<file path="src/rtl/cpu_seq_ctrl.sv">
// Multi-cycle FETCH/DECODE/EXEC/MEM/WB sequencer for the CPU32 datapath with timed memory handshakes.
// Optional performance counters are built only when CPU32_PERF_CNT_EN is defined.
module cpu_seq_ctrl #(
    parameter int MEM_TO    = 16,
    parameter int TO_W      = 8,
    parameter int EXCP_HALT = 1
) (
    input  logic        clk,
    input  logic        rst_n,
    input  logic        run,
    output logic        imem_req,
    input  logic        imem_ack,
    output logic        ir_we,
    input  logic        dec_reg_wr,
    input  logic        dec_ram_rd,
    input  logic        dec_ram_wr,
    input  logic        dec_branch,
    input  logic        dec_jump,
    input  logic        dec_excp,
    input  logic        br_taken,
    output logic        dmem_req,
    output logic        dmem_we,
    input  logic        dmem_ack,
    output logic        rf_we,
    output logic        pc_we,
    output logic [1:0]  pc_sel,
    output logic        retire,
    output logic        excp,
    output logic        halted,
    output logic [2:0]  state,
    output logic [31:0] cycle_cnt,
    output logic [31:0] inst_cnt
);

    typedef enum logic [2:0] {
        S_IDLE   = 3'd0,
        S_FETCH  = 3'd1,
        S_DECODE = 3'd2,
        S_EXEC   = 3'd3,
        S_MEM    = 3'd4,
        S_WB     = 3'd5,
        S_EXCP   = 3'd6,
        S_HALT   = 3'd7
    } state_t;

    localparam logic [1:0] SEL_PC4  = 2'b00;
    localparam logic [1:0] SEL_BR   = 2'b01;
    localparam logic [1:0] SEL_JMP  = 2'b10;
    localparam logic [1:0] SEL_VEC  = 2'b11;
    localparam logic [TO_W-1:0] TO_LAST = TO_W'(MEM_TO - 1);

    state_t          state_q, state_d;
    logic [TO_W-1:0] to_q, to_d;
    state_t          after_retire;

    assign after_retire = run ? S_FETCH : S_IDLE;
    assign state        = state_q;

    always_comb begin
        // NOTE: every signal driven here gets a default first, so no path can infer a latch.
        state_d  = state_q;
        to_d     = to_q;
        imem_req = 1'b0;
        ir_we    = 1'b0;
        dmem_req = 1'b0;
        dmem_we  = 1'b0;
        rf_we    = 1'b0;
        pc_we    = 1'b0;
        pc_sel   = SEL_PC4;
        retire   = 1'b0;
        excp     = 1'b0;
        halted   = 1'b0;

        unique case (state_q)
            S_IDLE: if (run) state_d = S_FETCH;
            S_FETCH: begin
                imem_req = 1'b1;
                if (imem_ack) begin
                    ir_we   = 1'b1;
                    state_d = S_DECODE;
                end else if (to_q == TO_LAST) begin
                    state_d = S_EXCP;
                end else begin
                    to_d = to_q + 1'b1;
                end
            end
            S_DECODE: state_d = dec_excp ? S_EXCP : S_EXEC;
            S_EXEC: begin
                if (dec_branch) begin
                    pc_we   = 1'b1;
                    pc_sel  = br_taken ? SEL_BR : SEL_PC4;
                    retire  = 1'b1;
                    state_d = after_retire;
                end else if (dec_jump) begin
                    pc_we   = 1'b1;
                    pc_sel  = SEL_JMP;
                    retire  = 1'b1;
                    state_d = after_retire;
                end else if (dec_ram_rd || dec_ram_wr) begin
                    state_d = S_MEM;
                end else begin
                    state_d = S_WB;
                end
            end
            S_MEM: begin
                dmem_req = 1'b1;
                dmem_we  = dec_ram_wr;
                if (dmem_ack) begin
                    if (dec_ram_wr) begin
                        pc_we   = 1'b1;
                        retire  = 1'b1;
                        state_d = after_retire;
                    end else begin
                        state_d = S_WB;
                    end
                end else if (to_q == TO_LAST) begin
                    state_d = S_EXCP;
                end else begin
                    to_d = to_q + 1'b1;
                end
            end
            S_WB: begin
                rf_we   = dec_reg_wr;
                pc_we   = 1'b1;
                retire  = 1'b1;
                state_d = after_retire;
            end
            S_EXCP: begin
                pc_we   = 1'b1;
                pc_sel  = SEL_VEC;
                excp    = 1'b1;
                state_d = (EXCP_HALT != 0) ? S_HALT : after_retire;
            end
            S_HALT: halted = 1'b1;
            default: state_d = S_IDLE;
        endcase

        // Any state change restarts the wait budget, so each FETCH/MEM entry starts at zero.
        if (state_d != state_q) to_d = '0;
    end

    always_ff @(posedge clk or negedge rst_n) begin
        if (!rst_n) begin
            state_q <= S_IDLE;
            to_q    <= '0;
        end else begin
            // NOTE: sequential state uses non-blocking assignment so all flops update together.
            state_q <= state_d;
            to_q    <= to_d;
        end
    end

`ifdef CPU32_PERF_CNT_EN
    logic [31:0] cyc_q, inst_q;

    always_ff @(posedge clk or negedge rst_n) begin
        if (!rst_n) begin
            cyc_q  <= '0;
            inst_q <= '0;
        end else begin
            if (state_q != S_IDLE && state_q != S_HALT) cyc_q <= cyc_q + 32'd1;
            if (retire) inst_q <= inst_q + 32'd1;
        end
    end

    assign cycle_cnt = cyc_q;
    assign inst_cnt  = inst_q;
`else
    assign cycle_cnt = 32'd0;
    assign inst_cnt  = 32'd0;
`endif

endmodule
</file>
<file path="config.mk">
export PLATFORM = ihp-sg13g2
export DESIGN_NAME = cpu_seq_ctrl
export DESIGN_NICKNAME = d
export VERILOG_FILES = /design/src/rtl/cpu_seq_ctrl.sv
export SDC_FILE = /design/constraint.sdc
export NUM_CORES = 1
export LEC_CHECK = 0
export ABC_AREA = 1
export BUFFER_PORTS_ARGS = -buffer_cell sg13g2_buf_2
export CAP_MARGIN = 20
export CORE_MARGIN = 20
export CORE_UTILIZATION = 40
export CTS_CLUSTER_DIAMETER = 40
export DETAILED_ROUTE_END_ITERATION = 10
export PLACE_DENSITY = 0.87
export SLEW_MARGIN = 20
export SYNTH_ARGS = -nofsm -noshare
export SYNTH_HDL_FRONTEND = slang
export SYNTH_SLANG_ARGS = --single-unit
export TNS_END_PERCENT = 10
</file>
<file path="constraint.sdc">
create_clock -name clk -period 2.8 [get_ports clk]
set_clock_uncertainty 0.05 [all_clocks]
set_input_delay 0.56 -clock clk [delete_from_list [all_inputs] [get_ports clk]]
set_output_delay 0.56 -clock clk [all_outputs]
set_load 0.1 [all_outputs]
</file>
==> summary.md, run 1 <==
| Metric | Value |
|---|---|
| Final design utilization | `0.494` |
| Share of layout cells above drive strength 1 | `0.183` |
| Bufs on Longest Clock Path | `2` |
| Peak VDD IR | `0.954 mV` |
| Max-fanout violation count | `0` |
| Hold violation count in the final report | `0` |
| Crit start category | `flop` |
| Setup Fix Bufs, Post-CTS | `0` |
| Final wirelength | `roughly 4.6 mm` |
| R2R setup slack | `around 1.4 ns` |
| WHS | `slightly below 0.3 ns` |
| Hold Path Class | `reg2reg` |
| Avg Cell Area, Syn | `10.8 um^2` |
| CP arrival | `roughly 1.4 ns` |
| Global-route wire length before repair | `6.87 mm` |
| Sum Neg Setup Slack | `0 ns` |
| Root buf cell | `buf_4` |
| Post-synth top area share | `0.272` |
| DRT Pass-1 Iters | `4` |
| Endpoint type of the worst setup path | `output port` |
| Vias in the first global route | `just under 1k` |
| Final Max Slew Viols | `0` |
| Final nets | `226` |
| Maximum net fanout on the critical path | `6` |
| Ys Warns | `1` |
| Syn-to-layout area delta | `12.4%` |
| Starting Density | `0.440` |
| Relative slew slack | `0.912` |
| Setup violators final | `0` |
| Critical R2R Capture | `to_q[5]` |
| Diodes inserted | `0` |
| Non-Filler Instances | `~210` |
| Initial antenna violation count | `0` |
| RSZ-0062 raised after global routing | `false` |
| Post-CTS Resized | `0` |
| Largest area contributor in the netlist | `dfrbpq_1` |
| Detailed placement HPWL | `approximately 4.2 mm` |
| Post-Synthesis Cell Area | `~2000 um^2` |
| Leakage | `149 nW` |
| DRC | `0` |
| Core box area | `~4500 um^2` |
| Worst-path clk slew | `roughly 0.04 ns` |
| R2r startpoint | `state[0]` |
| Die width | `approximately 110 um` |
| Worst slew pin tran | `0.220 ns` |
| Placed cells | `between 200 and 250` |
| Seq/Total Area, Yosys | `0.272` |
| R2R depth | `9` |
| Outcome | `finished clean` |
| Max Cap Viol | `0` |
| Die ar. | `about 12000 um^2` |
| Final min period | `just over 2 ns` |
| WL/cell | `21.6 um` |
| Post-synthesis cell type count | `23` |
| Power per cell area | `slightly above 200 nW/um^2` |
| 1st-iter DRT viols | `67` |
| CTS tree | `done` |
| Final Cell Area | `approximately 2200 um^2` |
| H-tree Lvls | `1` |
| Die Span Y | `~110 um` |
| Final Wtd Congestion | `0.601` |
| Global Route Usage Sum | `0.0524` |
| Via count | `a little under 900` |
| Hold Path End | `to_q[3]` |
| Largest net degree at the start of global routing | `9` |
| Flops & latches, synth | `11` |
| Routed length on Metal4 | `about 33 um` |
| Ranking of synthesized cells by area | `dfrbpq_1, buf_1, nand2_1, nor2_1, nor3_1` |
| Metal3 wire length | `about 2.1 mm` |
| Final Cycle Share | `0.726` |
| TAP cells | `0` |
| Cells after synthesis | `183` |
| Pwr Total | `approximately 460 uW` |
| # rows | `17` |
| FMAX | `just under 500 MHz` |
| Antenna-violating nets left | `0` |
| I/O pin count | `90` |
| Overflow after GRT | `0` |
| Placement Setup Slack | `roughly 0.79 ns` |
| CP required | `around 2.2 ns` |
| HP Start | `to_q[3]` |
| Via density | `4.15` |
| Post-CTS Hold Buffers | `0` |
| Num CTS Buffers | `3` |
| Most frequent cells in the layout | `tielo, buf_2, nand2_1` |
| Setup CP Type | `reg2out` |
| IO buf count | `25` |
| Worst Hold Depth | `2` |
| Final WS setup | `0.767 ns` |
| Clock latency on the worst-skew pair | `~0.17 ns` |
| Commonest non-fill, non-tap cell in the layout | `tielo` |
| Post-placement cell area | `~2200 um^2` |
| Clock sinks | `11` |
| Wl on Metal2 | `about 2.4 mm` |
-- synth_stat cells --
library cell / n
a21oi_1: 3
a21oi_2: 1
buf_1: 64
buf_16: 1
dfrbpq_1: 11
inv_1: 12
inv_4: 2
nand2_1: 19
nand2_2: 2
nand2b_1: 6
nand3_1: 9
nand4_1: 1
nor2_1: 17
nor2_2: 3
nor2b_1: 6
nor2b_2: 1
nor3_1: 10
nor3_2: 2
o21ai_1: 5
or2_1: 1
tielo: 1
xnor2_1: 5
xor2_1: 1
-- report_power, final --
| part | switching [mW] | internal, mW |
|---|---|---|
| logic | 0.175 | 0.00659 |
| registers | 0 | 0.206 |
| clock network | 0.0331 | 0.0404 |
| total | 0.208 | 0.253 |
-- worst max-delay path: stages, from the launching register on --
cell,delay (ns)
dfrbpq_1,0.25
buf_1,0.19
inv_4,0.06
nor2_2,0.07
nand2_2,0.06
nor2_1,0.09
nand2_1,0.13
nand4_1,0.11
nand3_1,0.09
buf_2,0.21
-- routing by layer --
layer | global-route usage | vias up | part of all wire
Metal1 | - | 512 | -
Metal2 | 0.128 | 361 | 0.53
Metal3 | 0.0868 | 10 | 0.46
Metal4 | 0 | 0 | 0.0072
Metal5 | 0 | - | 0
-- layout make-up --
| class | count | area, um^2 |
|---|---|---|
| Clock buffer | 3 | 43.5 |
| Clock inverter | 1 | 5.44 |
| Sequential cell | 11 | 539 |
| Multi-Input combinational cell | 92 | 836 |
| Timing Repair Buffer | 28 | 249 |
| Inverter | 14 | 87.1 |
| Fill cell | 281 | 2280 |
| Tie cell | 64 | 464 |
-- worst max path at each step --
stage / from / endpoint / slack, ns
floorplan: state[1] / pc_sel[0] / 0.19
global placement: dec_ram_wr / pc_we / 0.84
detailed placement: dec_ram_wr / pc_we / 0.79
CTS: state[0] / pc_we / 0.77
global route: state[0] / pc_we / 0.61
finish: state[0] / pc_we / 0.77
-- cell families (layout without fill, tap and decap cells) --
family / Yosys count / count (layout) / share of synthesized area
buffers and inverters: 79 / 46 / 0.302
other: 1 / 64 / 0.00367
XOR/XNOR: 6 / 6 / 0.0440
AO/OA/AOI/OAI: 9 / 9 / 0.0440
flip-flops: 11 / 11 / 0.272
AND/OR/NAND/NOR: 77 / 77 / 0.335
-- sequential cells by signal (all words and copies together), names as in the netlist --
signal  flops
to_q        8
state       3
(Power assumes the default switching activity.)
==> run 2: changes to the inputs <==
- ABC_AREA: 1 -> 0
- PLACE_DENSITY: 0.87 -> 0.86
- clock period: 2.8 -> 2 ns (I/O delays scaled with it)
==> run 2 against run 1 <==
Effect of this change:
- sequential cell count stayed put
- clock power up 39%
- routed wire length decreased by 3.5%
- count of clock-buffer cells in the layout is the same
- global-route usage shrank 0.32 points
- sequential power increased by 96%
- die area is 2.2% higher
- non-clock buffer count increased by 6
- setup slack lost 0.41 ns
- critical endpoint unchanged
- largest power group is now combinational cells
- highest routed layer unchanged
==> summary.md, run 2 <==
| Metric | Value |
|---|---|
| Outcome | `finished clean` |
| Metal3 wire length | `~1.8 mm` |
| Ys Warns | `1` |
| # rows | `18` |
| 1st-iter DRT viols | `41` |
| Bufs on Longest Clock Path | `2` |
| Placement Setup Slack | `0.431 ns` |
| Share of layout cells above drive strength 1 | `0.220` |
| Via count | `~840` |
| Switch Pwr | `just under 900 uW` |
| CP max stage cell | `dfrbpq_2` |
| Final wirelength | `4.44 mm` |
| CTS tree | `done` |
| Initial antenna violation count | `0` |
| I/O pin count | `90` |
| Setup CP Type | `reg2out` |
| Simple-gate share of the synthesized area | `0.268` |
| Sw Share | `0.588` |
| Overflow after GRT | `0` |
| Count leader, synth | `buf_1` |
| Setup Fix Bufs, Post-CTS | `0` |
| Worst Hold Depth | `2` |
| Worst-path clk slew | `approximately 0.040 ns` |
| Relative slew slack | `0.902` |
| Final nets | `213` |
| Synth Flop Type | `dfrbpq_1` |
| Most frequent cells in the layout | `tielo, buf_2, nor2_2, buf_1, dfrbpq_1` |
| Vias in the first global route | `just over 900` |
| RSZ-0062 raised after global routing | `false` |
| Crit path cell chain | `buf_1, a21oi_1, nor2_1, nand2_1, o21ai_1, or2_2, buf_2` |
| Final Max Slew Viols | `0` |
| Endpoint type of the worst setup path | `output port` |
| Post-synth top area share | `0.263` |
| HP Start | `to_q[3]` |
| Routed length on Metal4 | `roughly 25 um` |
| H-tree Lvls | `1` |
| Clock latency on the worst-skew pair | `about 0.17 ns` |
| Max Cap Viol | `0` |
| Die Span Y | `approximately 110 um` |
| Top cells by count, synth | `buf_1, dfrbpq_1, nor2_1` |
| Critical R2R Capture | `to_q[5]` |
| R2R depth | `6` |
| Seq/Total Area, Yosys | `0.263` |
| Final min period | `between 1.5 and 2 ns` |
| Post-CTS Resized | `0` |
| R2R setup slack | `roughly 0.69 ns` |
| Mux contribution to synthesized area | `0.00887` |
| CP top delay family | `buffers and inverters` |
| Die ar. | `roughly 12000 um^2` |
| Post-CTS Hold Buffers | `0` |
| Cell-internal power | `about 620 uW` |
| Main combinational cell family by area after synthesis | `buffers and inverters` |
| Num CTS Buffers | `3` |
| GRT Max-Usage Layer | `Metal2` |
| Final Wtd Congestion | `approximately 0.58` |
| WL/cell | `roughly 22 um` |
| Global-route wire length before repair | `6.62 mm` |
| Post-synthesis cell type count | `31` |
| Top reg by flops | `to_q` |
| Antenna-violating nets left | `0` |
| Maximum net fanout on the critical path | `7` |
| Core box area | `about 4800 um^2` |
| Starting Density | `0.423` |
| Metal2 usage | `0.132` |
| Largest net degree at the start of global routing | `9` |
| DRC | `0` |
| WHS | `0.308 ns` |
| TAP cells | `0` |
| Worst slew pin tran | `0.245 ns` |
| Hold Path End | `to_q[3]` |
| CP arrival | `between 1 and 1.5 ns` |
| Wl on Metal2 | `between 2 and 3 mm` |
| Syn-to-layout area delta | `10.0%` |
| Xor and xnor area share after synthesis | `0.0638` |
| Die width | `112 um` |
| Largest area contributor in the netlist | `dfrbpq_1` |
| Global Route Usage Sum | `0.0492` |
| Detailed placement HPWL | `roughly 4 mm` |
| Worst path max stage delay | `roughly 0.22 ns` |
| Flops & latches, synth | `11` |
| Logic pwr share | `0.667` |
| DRT Pass-1 Iters | `4` |
| Cells after synthesis | `169` |
| Avg Cell Area, Syn | `12.1 um^2` |
| R2r startpoint | `to_q[1]` |
| Global Route Metal4 Usage | `0` |
| Hold Path Class | `reg2reg` |
| Metal3 Use GR | `0.0730` |
| Crit start category | `flop` |
| Power per cell area | `674 nW/um^2` |
| CP required | `between 1.5 and 2 ns` |
| Max-fanout violation count | `0` |
| Commonest non-fill, non-tap cell in the layout | `tielo` |
| Hold violation count in the final report | `0` |
| FMAX | `607 MHz` |
| Max reg flops | `8` |
| CP Buf/Inv Count | `2` |
| Ranking of synthesized cells by area | `dfrbpq_1, buf_1, nor2_2, xor2_1, o21ai_1` |
| Final WS setup | `0.353 ns` |
| Root buf cell | `buf_4` |
| Setup violators final | `0` |
| Via density | `4.21` |
| Compound-Gate Fraction of Synth Area | `0.0851` |
| Post-Synthesis Cell Area | `slightly above 2000 um^2` |
| Final Cycle Share | `0.824` |
| IO buf count | `25` |
| Clock sinks | `11` |
| Leakage | `approximately 170 nW` |
| Share of power burned in the clock network | `0.067` |
| Flop pwr share | `0.266` |
| Peak VDD IR | `roughly 3.2 mV` |
| Diodes inserted | `0` |
## run 2: worst min-delay path, cell delays in order, from the launching register on
cell	delay, ns
dfrbpq_1	0.19
xor2_1	0.10
nor2_2	0.04
## run 2: through the flow
step | total power [mW] | util | TNS [ns] | instance area, um^2 | cells
floorplan | 1.41 | - | -0.465 | 2530 | 232
global placement | 1.40 | 0.456 | 0 | 2200 | 196
detailed placement | 1.41 | 0.456 | 0 | 2200 | 196
CTS | 1.52 | 0.466 | 0 | 2250 | 200
global route | 1.60 | 0.466 | 0 | 2250 | 200
finish | 1.52 | 0.466 | 0 | 2250 | 200
## run 2: final cells by class
type | instances | area (um^2)
Timing Repair Buffer | 34 | 292
Tie cell | 64 | 464
Clock inverter | 1 | 5.44
Inverter | 5 | 27.2
Multi-Input combinational cell | 82 | 876
Fill cell | 310 | 2580
Clock buffer | 3 | 43.5
Sequential cell | 11 | 543
## run 2: worst max-delay path by stage
stage / from / to / slack, ns / cells after the start
floorplan: state[0] / pc_we / -0.32 / 5
global placement: dmem_ack / pc_we / 0.45 / 7
detailed placement: dmem_ack / pc_we / 0.43 / 7
CTS: state[0] / pc_we / 0.35 / 7
global route: state[2] / dmem_we / 0.25 / 5
finish: state[0] / pc_we / 0.35 / 7
## run 2: power by group through the flow
stage	clock network, mW	registers (mW)	logic [mW]
after floorplan	0	0.491	0.921
after global placement	0	0.405	0.999
after detailed placement	0	0.407	1.00
after CTS	0.105	0.403	1.01
after global routing	0.112	0.408	1.08
final	0.102	0.403	1.01
## run 2: routing by layer
layer,vias to the layer above,share of wire
Metal5,-,0
Metal2,345,0.59
Metal4,0,0.0056
Metal3,6,0.40
Metal1,491,-
## run 2: cell families after synthesis
| family | Yosys count |
|---|---|
| simple gates | 55 |
| xor+xnor | 9 |
| other cells | 1 |
| flops | 11 |
| buf+inv | 75 |
| compound gates | 17 |
| mux | 1 |
==> run 3: changes to the inputs <==
- PLACE_DENSITY: 0.86 -> 0.89
- clock period: 2 -> 1.3 ns (I/O delays scaled with it)
==> run 3 against run 2 <==
Effect of this change:
- the run now ends with setup timing unresolved
- critical path depth is 2 lower
- combinational power is 100% higher
- setup slack worse by 0.37 ns
- highest routed layer unchanged
==> summary.md, run 3 (same netlist as run 2, synthesis figures left out) <==
| Metric | Value |
|---|---|
| Outcome | `finished with violations` |
| Failing checks | `setup timing` |
| Commonest non-fill, non-tap cell in the layout | `tielo` |
| WL/cell | `about 24 um` |
| Multi-input combinational cell area | `just over 900 um^2` |
| WP depth | `5` |
| Relative slew slack | `0.907` |
| Non-Filler Instances | `210` |
| Num CTS Buffers | `3` |
| Worst-path clk slew | `roughly 0.040 ns` |
| IO buf count | `25` |
| Final Max Slew Viols | `0` |
| Leakage | `~150 nW` |
| CTS tree | `done` |
| Bufs on Longest Clock Path | `2` |
| Vias in the first global route | `970` |
| Placed cells | `about 200` |
| Final nets | `between 200 and 250` |
| Clock latency on the worst-skew pair | `~0.17 ns` |
| Endpoint type of the worst setup path | `output port` |
| Setup violators final | `2` |
| Maximum net fanout on the critical path | `8` |
| DRT Pass-1 Iters | `4` |
| Via count | `between 900 and 1k` |
| Crit start category | `flop` |
| Max Cap Viol | `0` |
| R2R setup slack | `0.10 ns` |
| Max reg flops | `8` |
| Die Span Y | `around 110 um` |
| Hold Path Class | `in2async` |
| CP required | `between 0.9 and 1 ns` |
| CP arrival | `just over 1 ns` |
| Final Cell Area | `2750 um^2` |
| RSZ-0062 raised after global routing | `true` |
| Global Route Usage Sum | `0.0538` |
| Power per cell area | `1030 nW/um^2` |
| DRC | `0` |
| 1st-iter DRT viols | `49` |
| TAP cells | `0` |
| Root buf cell | `buf_4` |
| Max-fanout violation count | `0` |
| Final WS setup | `-0.0166 ns` |
| Largest net degree at the start of global routing | `9` |
| Crit path cell chain | `buf_8, nand2_2, o21ai_1, and2_2, buf_16` |
| # rows | `18` |
| Worst path max stage delay | `roughly 0.25 ns` |
| Final Cycle Share | `1.01` |
| CP Buf/Inv Count | `2` |
| Diodes inserted | `0` |
| CP max stage cell | `dfrbpq_2` |
| I/O pin count | `90` |
| Most frequent cells in the layout | `tielo, buf_2, buf_1` |
| WHS | `0.232 ns` |
| Antenna-violating nets left | `0` |
| Final min period | `around 1.3 ns` |
| Overflow after GRT | `0` |
| Die width | `between 100 and 150 um` |
| H-tree Lvls | `1` |
| Initial antenna violation count | `0` |
| Detailed placement HPWL | `about 4.3 mm` |
| Worst slew pin tran | `approximately 0.23 ns` |
| Syn-to-layout area delta | `34.4%` |
| Hold violation count in the final report | `0` |
| Core box area | `a little under 5000 um^2` |
| Final wirelength | `a little over 5 mm` |
| R2R depth | `6` |
| Die ar. | `roughly 12000 um^2` |
| Via density | `4.48` |
| Setup CP Type | `reg2out` |
| FMAX | `between 700 and 800 MHz` |
| Final Wtd Congestion | `about 0.58` |
| Share of layout cells above drive strength 1 | `0.290` |
| Top reg by flops | `to_q` |
| Clock sinks | `11` |
| Pwr Total | `between 2 and 3 mW` |
| Fillers | `approximately 280` |
| Placement Setup Slack | `-0.0217 ns` |
| CP top delay family | `simple AND/OR/NAND/NOR gates` |
| Starting Density | `0.423` |
| Peak VDD IR | `5.91 mV` |
| Register area | `about 540 um^2` |
| Sum Neg Setup Slack | `-0.0194 ns` |
| Global-route wire length before repair | `7.10 mm` |
| Final design utilization | `0.569` |
| Post-placement cell area | `about 2600 um^2` |
[run 3: changes by cell type in the layout (fill, tap and decap cells not counted), sizes merged]
cell  before  now
buf       37   47
[run 3: where the power goes]
part / switching [mW] / total, mW / internal, mW
Combinational: 1.34 / 2.03 / 0.692
Sequential: 0.0754 / 0.642 / 0.566
Clock: 0.0708 / 0.158 / 0.0871
[run 3: per-layer routing]
metal | GRT usage | wire [um]
Metal2 | 0.141 | 2970
Metal3 | 0.0820 | 2060
Metal4 | 0 | 68
Metal5 | 0 | 0
[run 3: final cells by class]
class                   instances  share of cell area
clock buffers                   3              0.0158
clock inverters                 1             0.00198
inverters                       5             0.00989
multi-input cells              82               0.330
flip-flops and latches         11               0.198
tie cells                      64               0.169
repair buffers                 44               0.276
[run 3: path summary, 6_finish.rpt]
path | from | to
max in group asynchronous | rst_n | to_q[1]
worst max register to register | to_q[5] | to_q[3]
worst min register to register | to_q[6] | to_q[6]
worst max-delay path | state[0] | pc_sel[1]
worst min-delay path | rst_n | state[0]
min in group clk | run | state[0]
[run 3: timing repair]
| action | 4_1_cts | 5_1_grt |
|---|---|---|
| setup buffers | 0 | 5 |
| hold buffers | 0 | 0 |
| endpoints found under the setup margin | 11 | 17 |
| pin swaps | 5 | 6 |
| resized for setup | 9 | 6 |
| cloned | 0 | 0 |
